==> src/rtl/mul_sequencer_if.sv <==
// Execute-stage handshake between the pipeline and the multiply sequencer.
// Master = pipeline/execute control, slave = mul_sequencer.
interface mul_sequencer_if #(
  parameter int XLEN = 32
);
  logic            start;
  logic [31:0]     instruction;
  logic [XLEN-1:0] rs1_val;
  logic [XLEN-1:0] rs2_val;
  logic            flush;
  logic            stall;
  logic            busy;
  logic [XLEN-1:0] result;
  logic            result_valid;
  logic            illegal;

  modport master (
    output start, instruction, rs1_val, rs2_val, flush,
    input  stall, busy, result, result_valid, illegal
  );

  modport slave (
    input  start, instruction, rs1_val, rs2_val, flush,
    output stall, busy, result, result_valid, illegal
  );
endinterface

==> src/rtl/mul_sequencer.sv <==
// Radix-2 shift-add sequencer for RV32M MUL/MULH/MULHSU/MULHU.
// MUL_HIGH_EN enables the high-word encodings and the SIGN state.
module mul_sequencer #(
  parameter int XLEN = 32
) (
  input logic           clk,
  input logic           rst,
  mul_sequencer_if.slave bus
);
  localparam int CW = $clog2(XLEN) + 1;

  typedef enum logic [1:0] {
    IDLE = 2'd0,
    CALC = 2'd1,
    SIGN = 2'd2,
    DONE = 2'd3
  } state_e;

  state_e            state_q, state_d;
  logic [2*XLEN-1:0] acc_q, acc_d;
  logic [XLEN-1:0]   mcand_q, mcand_d;
  logic [XLEN-1:0]   result_q, result_d;
  logic [CW-1:0]     cnt_q, cnt_d;
  logic              illegal_q, illegal_d;

  logic [6:0] opcode;
  logic [6:0] funct7;
  logic [2:0] funct3;
  logic       is_mul;
  logic       supported;
  logic       accept;
  logic       unused_instr;

  assign opcode = bus.instruction[6:0];
  assign funct3 = bus.instruction[14:12];
  assign funct7 = bus.instruction[31:25];
  assign unused_instr = ^{bus.instruction[24:15],
                          bus.instruction[11:7]};

  assign is_mul = (opcode == 7'b0110011)
               && (funct7 == 7'b0000001)
               && !funct3[2];

  logic s1, s2;
`ifdef MUL_HIGH_EN
  assign supported = 1'b1;
  assign s1 = (funct3 == 3'b001) || (funct3 == 3'b010);
  assign s2 = (funct3 == 3'b001);
`else
  assign supported = (funct3[1:0] == 2'b00);
  assign s1 = 1'b0;
  assign s2 = 1'b0;
`endif

  assign accept = (state_q == IDLE) && bus.start && is_mul
               && supported && !bus.flush;

  logic            neg1, neg2;
  logic [XLEN-1:0] mag1, mag2;

  assign neg1 = s1 & bus.rs1_val[XLEN-1];
  assign neg2 = s2 & bus.rs2_val[XLEN-1];
  assign mag1 = neg1 ? -bus.rs1_val : bus.rs1_val;
  assign mag2 = neg2 ? -bus.rs2_val : bus.rs2_val;

  // Lower half of acc holds the multiplier and shifts out as product bits.
  logic [XLEN:0]     sum;
  logic [2*XLEN-1:0] shifted;
  logic              last;

  assign sum = {1'b0, acc_q[2*XLEN-1:XLEN]}
             + (acc_q[0] ? {1'b0, mcand_q} : '0);
  assign shifted = {sum, acc_q[XLEN-1:1]};
  assign last = (cnt_q == CW'(XLEN - 1));

`ifdef MUL_HIGH_EN
  logic              neg_q, neg_d;
  logic [2:0]        f3_q, f3_d;
  logic [2*XLEN-1:0] prod_fix;

  assign neg_d    = accept ? (neg1 ^ neg2) : neg_q;
  assign f3_d     = accept ? funct3 : f3_q;
  assign prod_fix = neg_q ? -acc_q : acc_q;

  always_ff @(posedge clk) begin
    if (rst) begin
      neg_q <= 1'b0;
      f3_q  <= 3'b000;
    end else begin
      neg_q <= neg_d;
      f3_q  <= f3_d;
    end
  end
`endif

  always_ff @(posedge clk) begin
    if (rst) begin
      state_q   <= IDLE;
      acc_q     <= '0;
      mcand_q   <= '0;
      result_q  <= '0;
      cnt_q     <= '0;
      illegal_q <= 1'b0;
    end else begin
      state_q   <= state_d;
      acc_q     <= acc_d;
      mcand_q   <= mcand_d;
      result_q  <= result_d;
      cnt_q     <= cnt_d;
      illegal_q <= illegal_d;
    end
  end

  always_comb begin
    state_d = state_q;
    unique case (state_q)
      IDLE: if (accept) state_d = CALC;
`ifdef MUL_HIGH_EN
      CALC: if (last) state_d = SIGN;
      SIGN: state_d = DONE;
`else
      CALC: if (last) state_d = DONE;
`endif
      DONE: state_d = IDLE;
      default: state_d = IDLE;
    endcase
    if (bus.flush) state_d = IDLE;
  end

  always_comb begin
    acc_d     = acc_q;
    mcand_d   = mcand_q;
    cnt_d     = cnt_q;
    result_d  = result_q;
    illegal_d = (state_q == IDLE) && bus.start && is_mul
             && !supported && !bus.flush;
    if (accept) begin
      acc_d   = {{XLEN{1'b0}}, mag2};
      mcand_d = mag1;
      cnt_d   = '0;
    end else if (state_q == CALC) begin
      acc_d = shifted;
      cnt_d = cnt_q + CW'(1);
`ifndef MUL_HIGH_EN
      if (last && !bus.flush) result_d = shifted[XLEN-1:0];
`endif
    end
`ifdef MUL_HIGH_EN
    else if (state_q == SIGN) begin
      acc_d = prod_fix;
      if (!bus.flush) begin
        result_d = (f3_q == 3'b000) ? prod_fix[XLEN-1:0]
                                    : prod_fix[2*XLEN-1:XLEN];
      end
    end
`endif
  end

  always_comb begin
    bus.stall        = accept || (state_q == CALC)
                    || (state_q == SIGN);
    bus.busy         = (state_q != IDLE);
    bus.result_valid = (state_q == DONE);
    bus.result       = result_q;
    bus.illegal      = illegal_q;
  end
endmodule

==> src/flat_wrapper.sv <==
// flat-port wrapper written by rule: the top's interface ports become plain ports
module mul_sequencer_flat 
#(
  parameter int XLEN = 32
)
  (clk, rst, bus_start, bus_instruction, bus_rs1_val, bus_rs2_val, bus_flush, bus_stall, bus_busy, bus_result, bus_result_valid, bus_illegal);
  mul_sequencer_if #(.XLEN(XLEN)) bus_i ();
  input logic clk;
  input logic rst;
  input wire logic [$bits(bus_i.start)-1:0] bus_start;
  input wire logic [$bits(bus_i.instruction)-1:0] bus_instruction;
  input wire logic [$bits(bus_i.rs1_val)-1:0] bus_rs1_val;
  input wire logic [$bits(bus_i.rs2_val)-1:0] bus_rs2_val;
  input wire logic [$bits(bus_i.flush)-1:0] bus_flush;
  output wire logic [$bits(bus_i.stall)-1:0] bus_stall;
  output wire logic [$bits(bus_i.busy)-1:0] bus_busy;
  output wire logic [$bits(bus_i.result)-1:0] bus_result;
  output wire logic [$bits(bus_i.result_valid)-1:0] bus_result_valid;
  output wire logic [$bits(bus_i.illegal)-1:0] bus_illegal;
  assign bus_i.start = bus_start;
  assign bus_i.instruction = bus_instruction;
  assign bus_i.rs1_val = bus_rs1_val;
  assign bus_i.rs2_val = bus_rs2_val;
  assign bus_i.flush = bus_flush;
  assign bus_stall = bus_i.stall;
  assign bus_busy = bus_i.busy;
  assign bus_result = bus_i.result;
  assign bus_result_valid = bus_i.result_valid;
  assign bus_illegal = bus_i.illegal;
  mul_sequencer #(.XLEN(XLEN)) u_core (.clk(clk), .rst(rst), .bus(bus_i));
endmodule
==> config.mk <==
export PLATFORM = ihp-sg13g2
export DESIGN_NAME = mul_sequencer_flat
export DESIGN_NICKNAME = d
export VERILOG_FILES = /design/src/rtl/mul_sequencer_if.sv /design/src/rtl/mul_sequencer.sv /design/src/flat_wrapper.sv
export SDC_FILE = /design/constraint.sdc
export NUM_CORES = 1
export LEC_CHECK = 0
export BUFFER_PORTS_ARGS = -buffer_cell sg13g2_buf_1
export CAP_MARGIN = 30
export CORE_MARGIN = 20
export CORE_UTILIZATION = 35
export CTS_BUF_LIST = sg13g2_buf_4 sg13g2_buf_8 sg13g2_buf_16
export DETAILED_ROUTE_END_ITERATION = 7
export GPL_ROUTABILITY_DRIVEN = 0
export PLACE_DENSITY = 0.55
export SETUP_SLACK_MARGIN = 0.5
export SLEW_MARGIN = 20
export SYNTH_ARGS = -nofsm -noshare
export SYNTH_HDL_FRONTEND = slang
export SYNTH_SLANG_ARGS = --single-unit
export TNS_END_PERCENT = 5
==> constraint.sdc <==
create_clock -name clk -period 3.6 [get_ports clk]
set_input_delay 0.72 -clock clk [delete_from_list [all_inputs] [get_ports clk]]
set_output_delay 0.72 -clock clk [all_outputs]
set_load 0.005 [all_outputs]
==> ihp-sg13g2_excerpts/config.mk <==
# From ihp-sg13g2/config.mk (excerpt)
# The design's config.mk overrides what is set with ?=.
export DONT_USE_CELLS += \
sg13g2_lgcp_1 \
sg13g2_sighold \
sg13g2_slgcp_1 \
sg13g2_dfrbp_2
export CORE_MARGIN ?= 17.5
export PLACE_DENSITY ?= 0.65
export MIN_ROUTING_LAYER    ?= Metal2
export MAX_ROUTING_LAYER    ?= Metal5
==> ihp-sg13g2_excerpts/tech.lef <==
# From ihp-sg13g2/lef/sg13g2_tech.lef (excerpt)
LAYER Metal2
  TYPE ROUTING ;
  DIRECTION VERTICAL ;
  PITCH 0.48 ;
  WIDTH 0.20 ;
END Metal2
LAYER Metal3
  TYPE ROUTING ;
  DIRECTION HORIZONTAL ;
  PITCH 0.42 ;
  WIDTH 0.20 ;
END Metal3
LAYER Metal4
  TYPE ROUTING ;
  DIRECTION VERTICAL ;
  PITCH 0.48 ;
  WIDTH 0.20 ;
END Metal4
LAYER Metal5
  TYPE ROUTING ;
  DIRECTION HORIZONTAL ;
  PITCH 0.42 ;
  WIDTH 0.20 ;
END Metal5
# From ihp-sg13g2/lef/sg13g2_stdcell.lef (excerpt)
SITE CoreSite
  CLASS CORE ;
  SIZE 0.48 BY 3.78 ;
END CoreSite
==> ihp-sg13g2_excerpts/setRC.tcl <==
# From ihp-sg13g2/setRC.tcl (excerpt)
# kohm/um and pF/um, for estimates until the routed wires are extracted.
set_layer_rc -layer Metal2 -resistance 2.53519E-03 -capacitance 1.69121E-04
set_layer_rc -layer Metal3 -resistance 1.54329E-03 -capacitance 1.82832E-04
set_layer_rc -layer Metal4 -resistance 6.31424E-04 -capacitance 1.66454E-04
set_layer_rc -layer Metal5 -resistance 6.84051E-04 -capacitance 8.57431E-05
set_wire_rc -signal -resistance 2.07259E-03 -capacitance 1.73072E-04
set_wire_rc -clock -resistance 2.48603E-03 -capacitance 1.44812E-04
==> ihp-sg13g2_excerpts/cells.lib <==
/* Parts of the Liberty data used for synthesis and timing (excerpt, values as in the source). It
   holds, for a selection of cell families, the type with the most instances after synthesis of the
   first run. Some cells of the worst setup path after synthesis of the first run are included. Some
   of that path's arcs have their delay table, with only the index points near the path's slews and
   loads. Further tables are examples, with their first few index points only. Everything else is
   left out. */
/* ihp-sg13g2/lib/sg13g2_stdcell_typ_1p20V_25C.lib */
library (sg13g2_stdcell_typ_1p20V_25C) {
  delay_model : table_lookup;
  capacitive_load_unit (1,pf);
  leakage_power_unit : "1pW";
  time_unit : "1ns";
  voltage_unit : "1V";
  nom_temperature : 25;
  nom_voltage : 1.2;
  operating_conditions (sg13g2_stdcell_typ_1p20V_25C) {
    process : 1;
    temperature : 25;
    voltage : 1.2;
  }
  lu_table_template (TIMING_DELAY_7x7ds1) {
    variable_1 : input_net_transition;
    variable_2 : total_output_net_capacitance;
  }
  power_lut_template (passive_POWER_7x1ds1) {
    variable_1 : input_transition_time;
  }
  cell (sg13g2_a21oi_1) {
    area : 9.072;
    cell_leakage_power : 114.477;
    pin (Y) {
      direction : "output";
      function : "!((A1*A2)+B1)";
      max_capacitance : 0.3;
      timing () {
        related_pin : "A2";
        timing_sense : negative_unate;
        timing_type : combinational;
        cell_rise (TIMING_DELAY_7x7ds1) {
          index_1 ("0.0186, 0.0966");
          index_2 ("0.001, 0.0234");
          values ( \
            "0.0549455, 0.186451", \
            "0.0831245, 0.219637" \
          );
        }
      }
    }
    pin (A1) {
      direction : "input";
      capacitance : 0.00301392;
    }
    pin (A2) {
      direction : "input";
      capacitance : 0.00304949;
    }
    pin (B1) {
      direction : "input";
      capacitance : 0.00287829;
    }
  }
  cell (sg13g2_buf_1) {
    area : 7.2576;
    cell_leakage_power : 110.317;
    pin (X) {
      direction : "output";
      function : "A";
      max_capacitance : 0.3;
      timing () {
        related_pin : "A";
        timing_sense : positive_unate;
        timing_type : combinational;
        cell_fall (TIMING_DELAY_7x7ds1) {
          index_1 ("0.0186, 0.0966");
          index_2 ("0.001, 0.0234, 0.039");
          values ( \
            "0.0526983, 0.107891, 0.142774", \
            "0.0854813, 0.142136, 0.177085" \
          );
        }
      }
    }
    pin (A) {
      direction : "input";
      capacitance : 0.00226339;
    }
  }
  cell (sg13g2_dfrbpq_1) {
    area : 48.9888;
    cell_leakage_power : 510.516;
    pin (Q) {
      direction : "output";
      function : "IQ";
      max_capacitance : 0.3;
    }
    pin (CLK) {
      direction : "input";
      capacitance : 0.00276968;
      internal_power () {
        rise_power (passive_POWER_7x1ds1) {
          index_1 ("0.0186, 0.0966");
          values ( \
            "0.0110468, 0.0106605" \
          );
        }
      }
    }
    pin (D) {
      direction : "input";
      capacitance : 0.00141962;
    }
    pin (RESET_B) {
      direction : "input";
      capacitance : 0.00508666;
    }
    ff (IQ,IQN) {
      clear : "RESET_B'";
      clocked_on : "CLK";
      next_state : "D";
    }
  }
  cell (sg13g2_nand2_1) {
    area : 7.2576;
    cell_leakage_power : 81.2456;
    pin (Y) {
      direction : "output";
      function : "!(A*B)";
      max_capacitance : 0.3;
    }
    pin (A) {
      direction : "input";
      capacitance : 0.00288593;
    }
    pin (B) {
      direction : "input";
      capacitance : 0.00297812;
    }
  }
  cell (sg13g2_nand4_1) {
    area : 10.8864;
    pin (Y) {
      direction : "output";
      function : "!(A*B*C*D)";
      max_capacitance : 0.3;
      timing () {
        related_pin : "D";
        timing_sense : negative_unate;
        timing_type : combinational;
        cell_fall (TIMING_DELAY_7x7ds1) {
          index_1 ("0.0966, 0.174");
          index_2 ("0.001, 0.0234");
          values ( \
            "0.108794, 0.289985", \
            "0.1265, 0.313436" \
          );
        }
      }
    }
    pin (A) {
      direction : "input";
      capacitance : 0.00287103;
    }
    pin (B) {
      direction : "input";
      capacitance : 0.00301034;
    }
    pin (C) {
      direction : "input";
      capacitance : 0.00302907;
    }
    pin (D) {
      direction : "input";
      capacitance : 0.00299934;
    }
  }
  cell (sg13g2_nor4_1) {
    area : 10.8864;
    pin (Y) {
      direction : "output";
      function : "!(A+B+C+D)";
      max_capacitance : 0.3;
      timing () {
        related_pin : "D";
        timing_sense : negative_unate;
        timing_type : combinational;
        cell_rise (TIMING_DELAY_7x7ds1) {
          index_1 ("0.0186, 0.0966");
          index_2 ("0.001, 0.0234, 0.039");
          values ( \
            "0.0712824, 0.340684, 0.524092", \
            "0.0957404, 0.36616, 0.550425" \
          );
        }
      }
    }
    pin (A) {
      direction : "input";
      capacitance : 0.00298675;
    }
    pin (B) {
      direction : "input";
      capacitance : 0.003003;
    }
    pin (C) {
      direction : "input";
      capacitance : 0.00297233;
    }
    pin (D) {
      direction : "input";
      capacitance : 0.00283259;
    }
  }
}
Word level (Yosys, flattened, before mapping). Index checks and enable logic that the tools add are counted.

$add $sub $neg: 2. Multiply operators: 0. Div/mod/pow operators: 0. Magnitude comparators: 0. Eq/ne operators: 8. Shift-type cells: 0. Multiplexer cells: 6. Bitwise gates (word level): 1. Reductions and logical operators: 22.

Operators with widths (count): $mux W32 (3); $add A32 B32 Y33 (1); $logic_and A1 B1 Y1 (9); $eq A7 B1 Y1 const B (1); $eq A7 B6 Y1 const B (1); $add A6 B1 Y6 const B (1); $eq A6 B5 Y1 const B (1); $eq A2 B2 Y1 const B (2); $logic_not A2 Y1 (2); $mux W2 (2); $ne A2 B1 Y1 const B (2); $pmux W2 S2 (1); $reduce_bool A2 Y1 (2); $reduce_or A2 Y1 (2); $logic_not A1 Y1 (3); $reduce_and A3 Y1 (1); $eq A2 B1 Y1 const B (1); $logic_or A1 B1 Y1 (2); $reduce_and A2 Y1 (1); $not A1 Y1 (1).

Register bits: 137. Latch bits: 0. Bits in writable memories: 0. ROM bits: 0. Input port bits: 100. Output and inout port bits: 36. Logic and storage cells: 46. Memories kept: 0.

Longest topological paths before layout. Gate-level depths: netlist of the first run.

Word-level depth: 8. Mapped depth: 15. Mapped depth without buffers: 11.

Worst setup path after synthesis of the first run. No wires, ideal clock.

Kind: input -> output. Start: in bus_instruction[25]. End: out bus_stall. Arrival: 1.747 ns. Data required time: 2.880 ns. Path slack: 1.133 ns. Stages on the path: 9. Path buffers: 2. Cell sequence: inv_1 -> nor4_1 -> nand4_1 -> nor4_1 -> nand4_1 -> nand2b_1 -> buf_1 -> buf_1 -> a21oi_1.

Cells in the longest elaborated chain, start to end: 8.

Ends and longest elaborated chain: start: declaration (line flat_wrapper.sv:11) `input wire logic [$bits(bus_i.instruction)-1:0] bus_instruction;`; $eq A7 B1 Y1 (line mul_sequencer.sv:41) `&& (funct7 == 7'b0000001)`; $logic_and A1 B1 Y1 (line mul_sequencer.sv:41); $logic_and A1 B1 Y1 (line mul_sequencer.sv:42) `&& !funct3[2];`; $logic_and A1 B1 Y1 (line mul_sequencer.sv:55) `assign accept = (state_q == IDLE) && bus.start && is_mul`; $logic_and A1 B1 Y1 (2 in series) (line mul_sequencer.sv:56) `&& supported && !bus.flush;`; $logic_or A1 B1 Y1 (line mul_sequencer.sv:160) `bus.stall = accept || (state_q == CALC)`; $logic_or A1 B1 Y1 (line mul_sequencer.sv:161) `|| (state_q == SIGN);`; end: declaration (line flat_wrapper.sv:15) `output wire logic [$bits(bus_i.stall)-1:0] bus_stall;`.

Every way passes these cells.

Final worst setup path of the first run. Same ends and word-level chain as after synthesis.

Cells and area after synthesis of the first run, for the excerpt's cell types.
Instances and area: nand2_1 (count 238, area 1727.3 um^2); a21oi_1 (count 149, area 1351.7 um^2); dfrbpq_1 (count 137, area 6711.5 um^2); buf_1 (count 97, area 704.0 um^2); nand4_1 (count 12, area 130.6 um^2); nor4_1 (count 7, area 76.2 um^2); types not in the excerpt (25) (count 477, area 4782.5 um^2); total (count 1117, area 15483.8 um^2).

Cell delays on the worst setup path before layout of the first run. No wires, ideal clock.

Kind: input -> output. Input arrival: 0.7200 ns.

Arc by arc: inv_1 (timing arc A->Y, edge in and out rise->fall, input transition 0.0000 ns, fanout 1, load capacitance 0.0030 pF, cell delay 0.0193 ns, arrival at the output 0.7393 ns); nor4_1 (timing arc B->Y, edge in and out fall->rise, input transition 0.0127 ns, fanout 1, load capacitance 0.0031 pF, cell delay 0.1343 ns, arrival at the output 0.8736 ns); nand4_1 (timing arc D->Y, edge in and out rise->fall, input transition 0.1150 ns, fanout 1, load capacitance 0.0027 pF, cell delay 0.1272 ns, arrival at the output 1.0008 ns); nor4_1 (timing arc D->Y, edge in and out fall->rise, input transition 0.0736 ns, fanout 1, load capacitance 0.0031 pF, cell delay 0.1139 ns, arrival at the output 1.1148 ns); nand4_1 (timing arc B->Y, edge in and out rise->fall, input transition 0.1201 ns, fanout 3, load capacitance 0.0081 pF, cell delay 0.1622 ns, arrival at the output 1.2769 ns); nand2b_1 (timing arc A_N->Y, edge in and out fall->fall, input transition 0.1333 ns, fanout 1, load capacitance 0.0022 pF, cell delay 0.1097 ns, arrival at the output 1.3866 ns); buf_1 (timing arc A->X, edge in and out fall->fall, input transition 0.0352 ns, fanout 8, load capacitance 0.0210 pF, cell delay 0.1093 ns, arrival at the output 1.4959 ns); buf_1 (timing arc A->X, edge in and out fall->fall, input transition 0.0731 ns, fanout 10, load capacitance 0.0287 pF, cell delay 0.1438 ns, arrival at the output 1.6397 ns); a21oi_1 (timing arc A2->Y, edge in and out fall->rise, input transition 0.0960 ns, fanout 1, load capacitance 0.0050 pF, cell delay 0.1073 ns, arrival at the output 1.7470 ns).

Arrival: 1.7470 ns. Data required time: 2.8800 ns. Path slack: 1.1330 ns.

==> impl_results.md, run 1 <==
- Shortest period the worst path allows: 2.51 ns
- Critical Path RT: 2.88 ns
- Initial Utilization: 36.2%
- Max_slew headroom: 75.4%
- Beginning of the worst register-to-register path: u_core.acc_q[0]
- Pwr Density: 215 nW/um2
- PortBufs: 120
- Reg clk slew, reported paths: 0.03 ns
- Synth-to-Final Area Change: 21.2%
- Most frequent cells in the layout: nand2_1, buf_1, a21oi_1
- Core Region: 42800 um2
- All-Layer GR Usage: 7.16%
- Clock buffer depth: 3
- Clk pwr share: 47.4%
- 1st-iter DRT viols: 339
- CP Data Arrival Time: 1.79 ns
- Pint: 3.40 mW
- Largest family of logic cells by synthesized area: simple AND/OR/NAND/NOR gates
- Finished Cell Area: 18800 um2
- Min-delay src: u_core.bus.result[25]
- Worst Setup End Kind: primary output
- Setup slack, reg-to-reg: 1.17 ns
- CTS tree: built
- Diodes inserted: 0
- Final TNS setup: 0 ns
- Count of final setup violators: 0
- Detailed-placement wirelength estimate: 25.8 mm
- Min-Delay Path Depth: 2
- Die area: 62700 um2
- Root buffer cell: buf_8
- Global route overflow: 0
- Logic pwr share: 1.5%
- VDD IR max: 5.86 mV
- Placed Area: 17200 um2
- Delay-heaviest family, CP: simple AND/OR/NAND/NOR gates
- Synth cell types: 31
- Slowest CP cell: nand4_1
- Failing checks: fanout limit
- Simple-Gate Fraction of Synth Area: 25.2%
- Die height: 250 um
- Pwr Total: 4.03 mW
- Hold bufs inserted after CTS: 0
- Compound-Gate Fraction of Synth Area: 18.8%
- CP Launch Type: primary input
- Share of layout cells above drive strength 1: 3.66%
- CTS buffer count: 49
- Antenna violations before repair: 0
- CTS sink count: 137
- Commonest non-fill, non-tap cell in the layout: nand2_1
- Highest Clock Rate: 398 MHz
- Mux share of post-synthesis cell area: 0.352%
- Worst-skew pair later-pin latency: 0.38 ns
- Avg Synthesized Cell Area: 13.9 um2
- WHS Endpoint: u_core.bus.result[25]
- Outcome: finished, violations left
- Drt total wl: 33.2 mm
- Worst reg-to-reg path cell count: 13
- Tapcells: 0
- CP peak stage delay: 0.19 ns
- Worst flop-to-flop path endpoint: u_core.acc_q[63]
- Cell total after placement: 1364
- Crit path buf inv count: 3
- # rows: 54
- Vias per Instance: 5.57
- FF/Latch Area: 6710 um2
- Post-CTS resize count: 0
- Xor and xnor area share after synthesis: 6.09%
- Seq pwr share: 51.1%
- Syn Inst Count: 1117
- ANT nets after route: 0
- Final Skew: 0.0128 ns
- Worst Tran Pin Value: 0.618 ns
- Critical Path, Cell by Cell: buf_1 > inv_1 > nor4_1 > nand4_1 > nor4_1 > nand4_1 > nand2b_1 > a21oi_1 > buf_1
- P_sw: 0.627 mW
- RSZ-0062 raised after global routing: no
- Max-slew violations: 0
- DR vias: 7921
- FILL cells: 2725
- Register area share after synthesis: 43.3%
- Footprint of the multi-input gates: 7810 um2
- Number of remaining DRC errors: 0
- Filler-free cell count of the finished design: 1422
- Postcts setup bufs: 0
- Number of synthesis warnings: 1
- Critical path type: in2out
- Vias in the first global route: 8287
- Synth Register Bits: 137
- Critical-path maximum fanout: 3
- Mapped cell area: 15500 um2
- Die width: 250 um
- Number of max-cap violations: 0
- Nets: 1515
- Max-fanout violation count: 1
- Total leakage power: 1560 nW
- Switching share of power: 15.6%
- Hold Path Class: reg2reg
- Routed wire length per instance: 23.4 um
- Ports: 136
- Pin count of the biggest net entering global routing: 17
- First-pass GRT wire length: 52.7 mm
- H-tree depth: 5
- Hold Fails Final Rpt: 0
- First-pass DRT Iterations: 4
- Ratio of final minimum period to clock period: 69.8%
==> per-stage QoR <==
step	setup WS [ns]	utilization, %	hold slack, ns
2_1_floorplan	1.13	-	0.274
3_3_place_gp	0.983	40.2	0.285
3_5_place_dp	0.980	40.2	0.289
4_1_cts	1.07	43.8	0.297
5_1_grt	0.914	43.8	0.314
6_report	1.09	43.8	0.293
==> routing by layer <==
layer   up-vias  GRT usage, %  wire [um]  part of all wire (%)
Metal5        -             0         23                 0.069
Metal4        6             0        342                   1.0
Metal3       87          11.8      15200                    46
Metal2     3485          17.4      17600                    53
Metal1     4343             -          -                     -
==> logic make-up after synthesis <==
| logic type | Yosys count |
|---|---|
| AOI/OAI and AO/OA | 301 |
| muxes | 3 |
| other | 1 |
| buffers and inverters | 128 |
| xor gates and xnor gates | 65 |
| and+or+nand+nor | 482 |
| DFF | 137 |
==> tightest hold or removal path, delay by kind of cell (launching register included) <==
| family | cells | cell delay [ns] |
|---|---|---|
| DFF | 1 | 0.17 |
| and+or+nand+nor | 1 | 0.03 |
| AOI/OAI and AO/OA | 1 | 0.05 |
==> cell type report <==
| type | instances | area share [%] |
|---|---|---|
| Clock buffer | 49 | 8.01 |
| Clock inverter | 9 | 0.261 |
| Inverter | 19 | 0.551 |
| Multi-Input combinational cell | 851 | 41.6 |
| Sequential cell | 137 | 35.8 |
| Tie cell | 137 | 5.30 |
| Timing Repair Buffer | 220 | 8.53 |
==> state kept, by name (all words and copies together), names as in the netlist <==
signal,count
u_core.acc_q,64
u_core.bus.illegal,1
u_core.bus.result,32
u_core.cnt_q,6
u_core.mcand_q,32
u_core.state_q,2
==> worst max path at each step <==
stage / slack, ns / start / cells past startpoint / to
floorplan: 1.13 / bus_instruction[25] / 9 / bus_stall
finish: 1.09 / bus_instruction[25] / 9 / bus_stall
global placement: 0.98 / bus_instruction[25] / 12 / u_core.acc_q[12]
global route: 0.91 / bus_instruction[25] / 9 / bus_stall
CTS: 1.07 / bus_instruction[25] / 9 / bus_stall
detailed placement: 0.98 / bus_instruction[25] / 12 / u_core.acc_q[1]
==> power groups by stage <==
stage	Sequential [mW]	Combinational [mW]	Clock, mW
floorplan	2.08	0.0271	0
detailed placement	2.08	0.0591	0
global route	2.06	0.0697	2.02
global placement	2.08	0.0592	0
finish	2.06	0.0603	1.91
CTS	2.06	0.0592	1.94
==> synth_stat cells <==
cell      number  area (um2)
xnor2_1       34         494
nand2b_1      17         154
nor2b_1       26         236
and3_1         7        88.9
mux2_1         3        54.4
nor2_2         1        10.9
buf_8          2        47.2
nand3_1       30         272
or2_1          8        72.6
buf_4          3        43.5
nand3b_1       4        50.8
o21ai_1       79         717
tiehi          1        7.26
and2_1        21         191
inv_1         19         103
nand2_1      238        1730
a21o_1         8         102
a221oi_1       9         131
and4_1         2        29.0
nand4_1       12         131
a21oi_1      149        1350
or4_1          3        43.5
nor3_1        22         200
dfrbpq_1     137        6710
buf_2          7        63.5
nor2_1        83         602
buf_1         97         704
or3_1          1        12.7
nor4_1         7        76.2
a22oi_1       56         608
xor2_1        31         450
Power figures use the tool's default switching activity.
==> inputs of run 2 (changes only) <==
PLACE_DENSITY = 0.58   (was 0.55)
clock period = 2.1 ns   (was 3.6 ns; I/O delays follow)
==> run 2 against run 1 <==
Net effect:
- the flow still finishes with violations (fanout limit)
- setup slack lost 0.94 ns
- design area increased by 4.4%
- critical endpoint is now u_core.acc_q[63]
- largest cell class unchanged
- register-to-register slack got worse by 1.0 ns
- combinational power grew 79%
- flip-flop and latch count stayed put
- critical path depth up 6
- hold slack got worse by 0.074 ns
- clock power is 72% higher
==> impl_results.md, run 2 (synthesis gave the netlist of run 1 again) <==
- CTS tree: built
- Metal2 WL: 18.4 mm (+4.3%)
- Commonest non-fill, non-tap cell in the layout: buf_1
- Final TNS setup: 0 ns (unchanged)
- CTS sink count: 137 (unchanged)
- Most frequent cells in the layout: buf_1, nand2_1, a21oi_1
- Max_slew headroom: 79.9% (+4.5 points)
- Setup slack, reg-to-reg: 0.15 ns (-1.02 ns)
- Slowest CP cell: dfrbpq_2
- Metal3 usage: 11.8% (+0.027 points)
- RSZ-0062 raised after global routing: yes
- Number of remaining DRC errors: 0 (unchanged)
- Final worst slack: 0.151 ns (-0.936 ns)
- Max-fanout violation count: 1 (unchanged)
- WL Metal3: 15.5 mm (+1.9%)
- 1st-iter DRT viols: 344 (+1.5%)
- PortBufs: 120 (unchanged)
- DR vias: 8312 (+4.9%)
- ANT nets after route: 0 (unchanged)
- Finished Cell Area: 19600 um2 (+4.4%)
- Hold Path Class: in2reg
- Placed Area: 17700 um2 (+2.7%)
- Initial Utilization: 36.2% (unchanged)
- Count of final setup violators: 0 (unchanged)
- Hold bufs inserted after CTS: 0 (unchanged)
- First-pass DRT Iterations: 5 (+1)
- Critical Path RT: 2.34 ns (-0.54 ns)
- Highest Clock Rate: 513 MHz
- Critical path type: reg2reg
- CP Data Arrival Time: 2.18 ns (+0.39 ns)
- Largest Register: u_core.acc_q
- Routed wire length per instance: 23.0 um (-1.5%)
- CTS buffer count: 49 (unchanged)
- Placement Setup Slack: 0.0244 ns (-0.956 ns)
- Reg clk slew, reported paths: 0.03 ns (about the same)
- FILL cells: 2675 (-1.8%)
- Critical Path, Cell by Cell: buf_8 > buf_8 > nand2_2 > or4_1 > nand3_1 > and2_1 > buf_1 > and4_1 > a221oi_1 > o21ai_1 > buf_2 > nand4_1 > and4_1 > o21ai_1 > nor2b_1
- Root buffer cell: buf_8
- Tapcells: 0 (unchanged)
- Worst Setup End Kind: flop
- Detailed-placement wirelength estimate: 26.6 mm (+3.4%)
- Worst-skew pair later-pin latency: 0.38 ns (about the same)
- Nets: 1596 (+5.3%)
- Clock buffer depth: 3 (unchanged)
- Die height: 250 um (unchanged)
- Pwr Density: 354 nW/um2 (+65%)
- Drt total wl: 34.6 mm (+4.1%)
- Share of layout cells above drive strength 1: 7.19% (+3.5 points)
- Die area: 62700 um2 (unchanged)
- Hold Fails Final Rpt: 0 (unchanged)
- Outcome: finished, violations left
- Die width: 250 um (unchanged)
- Pwr Total: 6.94 mW (+72%)
- Ports: 136 (unchanged)
- Global route overflow: 0 (unchanged)
- Vias in the first global route: 8460 (+2.1%)
- DR WL Metal4: 657 um (+92%)
- VDD IR max: 14.4 mV (+150%)
- Max reg flops: 64 (unchanged)
- Critical-path maximum fanout: 6 (+3)
- Number of max-cap violations: 0 (unchanged)
- Failing checks: fanout limit
- CP peak stage delay: 0.20 ns (about the same)
- Core Region: 42800 um2 (unchanged)
- # rows: 54 (unchanged)
- All-Layer GR Usage: 7.31% (+0.15 points)
- Pin count of the biggest net entering global routing: 17 (unchanged)
- Final Skew: 0.0158 ns (+0.00298 ns)
- Total leakage power: 1520 nW (-2.5%)
- Shortest period the worst path allows: 1.95 ns
- Worst Tran Pin Value: 0.505 ns (-0.113 ns)
- H-tree depth: 5 (unchanged)
- CP Launch Type: flop
- Antenna violations before repair: 0 (unchanged)
- Diodes inserted: 0 (unchanged)
- Vias per Instance: 5.53 (-0.72%)
- First-pass GRT wire length: 53.9 mm (+2.2%)
- Synth-to-Final Area Change: 26.6%
- Grt Metal4 use: 0.0419% (+0.042 points)
- Max-slew violations: 0 (unchanged)
- Ratio of final minimum period to clock period: 92.8%
- Hold_ws: 0.218 ns (-0.0742 ns)
- Metal2 usage in global routing: 18.0% (+0.59 points)
- GRT busiest layer: Metal2
## run 2: cell types whose count changed in the layout (fill, tap and decap cells not counted), moves of 3 or more
cell,before,now
dfrbpq_2,0,8
buf_1,218,263
buf_8,33,38
nor4_2,0,3
buf_4,0,4
nor4_1,7,4
buf_2,2,29
dfrbpq_1,137,129
## run 2: layer usage
layer	share of wire (%)	vias to the layer above
Metal5	0	-
Metal4	1.9	0
Metal3	45	119
Metal2	53	3677
Metal1	-	4516
## run 2: layout make-up
cell class	count	area (um2)	area share [%]
timing repair buffer	301	2350	12.0
clock buffer	49	1500	7.67
tie	137	994	5.07
sequential	137	6730	34.3
inverter	19	107	0.546
clock inverter	9	49.0	0.250
multi-input combinational	851	7870	40.2
## run 2: critical path: cells and delay by family, from the launching register on
family / cells / cell delay [ns]
AOI/OAI and AO/OA: 3 / 0.28
buffers and inverters: 4 / 0.34
DFF: 1 / 0.20
and+or+nand+nor: 8 / 0.99
## run 2: path summary, 6_finish.rpt
| kind | start | to | depth (start not counted) |
|---|---|---|---|
| worst max register to register | u_core.acc_q[0] | u_core.acc_q[63] | 15 |
| worst min register to register | u_core.bus.result[15] | u_core.bus.result[15] | 2 |
| worst max-delay path | u_core.acc_q[0] | u_core.acc_q[63] | 15 |
| worst min-delay path | bus_rs1_val[17] | u_core.mcand_q[17] | 3 |
## run 2: stage by stage
| step | std cells | utilization, % |
|---|---|---|
| 4_1_cts | 1492 | 45.5 |
| 5_1_grt | 1503 | 45.8 |
| 3_3_place_gp | 1414 | 41.3 |
| 6_report | 1503 | 45.8 |
| 2_1_floorplan | 1253 | - |
| 3_5_place_dp | 1414 | 41.3 |
## run 2: timing repair
action / in CTS / in global routing
endpoints found under the setup margin: 63 / 125
gates resized for setup: 22 / 14
pin swaps: 19 / 24
setup buffers: 20 / 11
## run 2: report_power, final
| group | internal (mW) | switching [mW] |
|---|---|---|
| Combinational | 0.0332 | 0.0745 |
| Clock | 2.27 | 1.02 |
| Sequential | 3.54 | 0.00000234 |
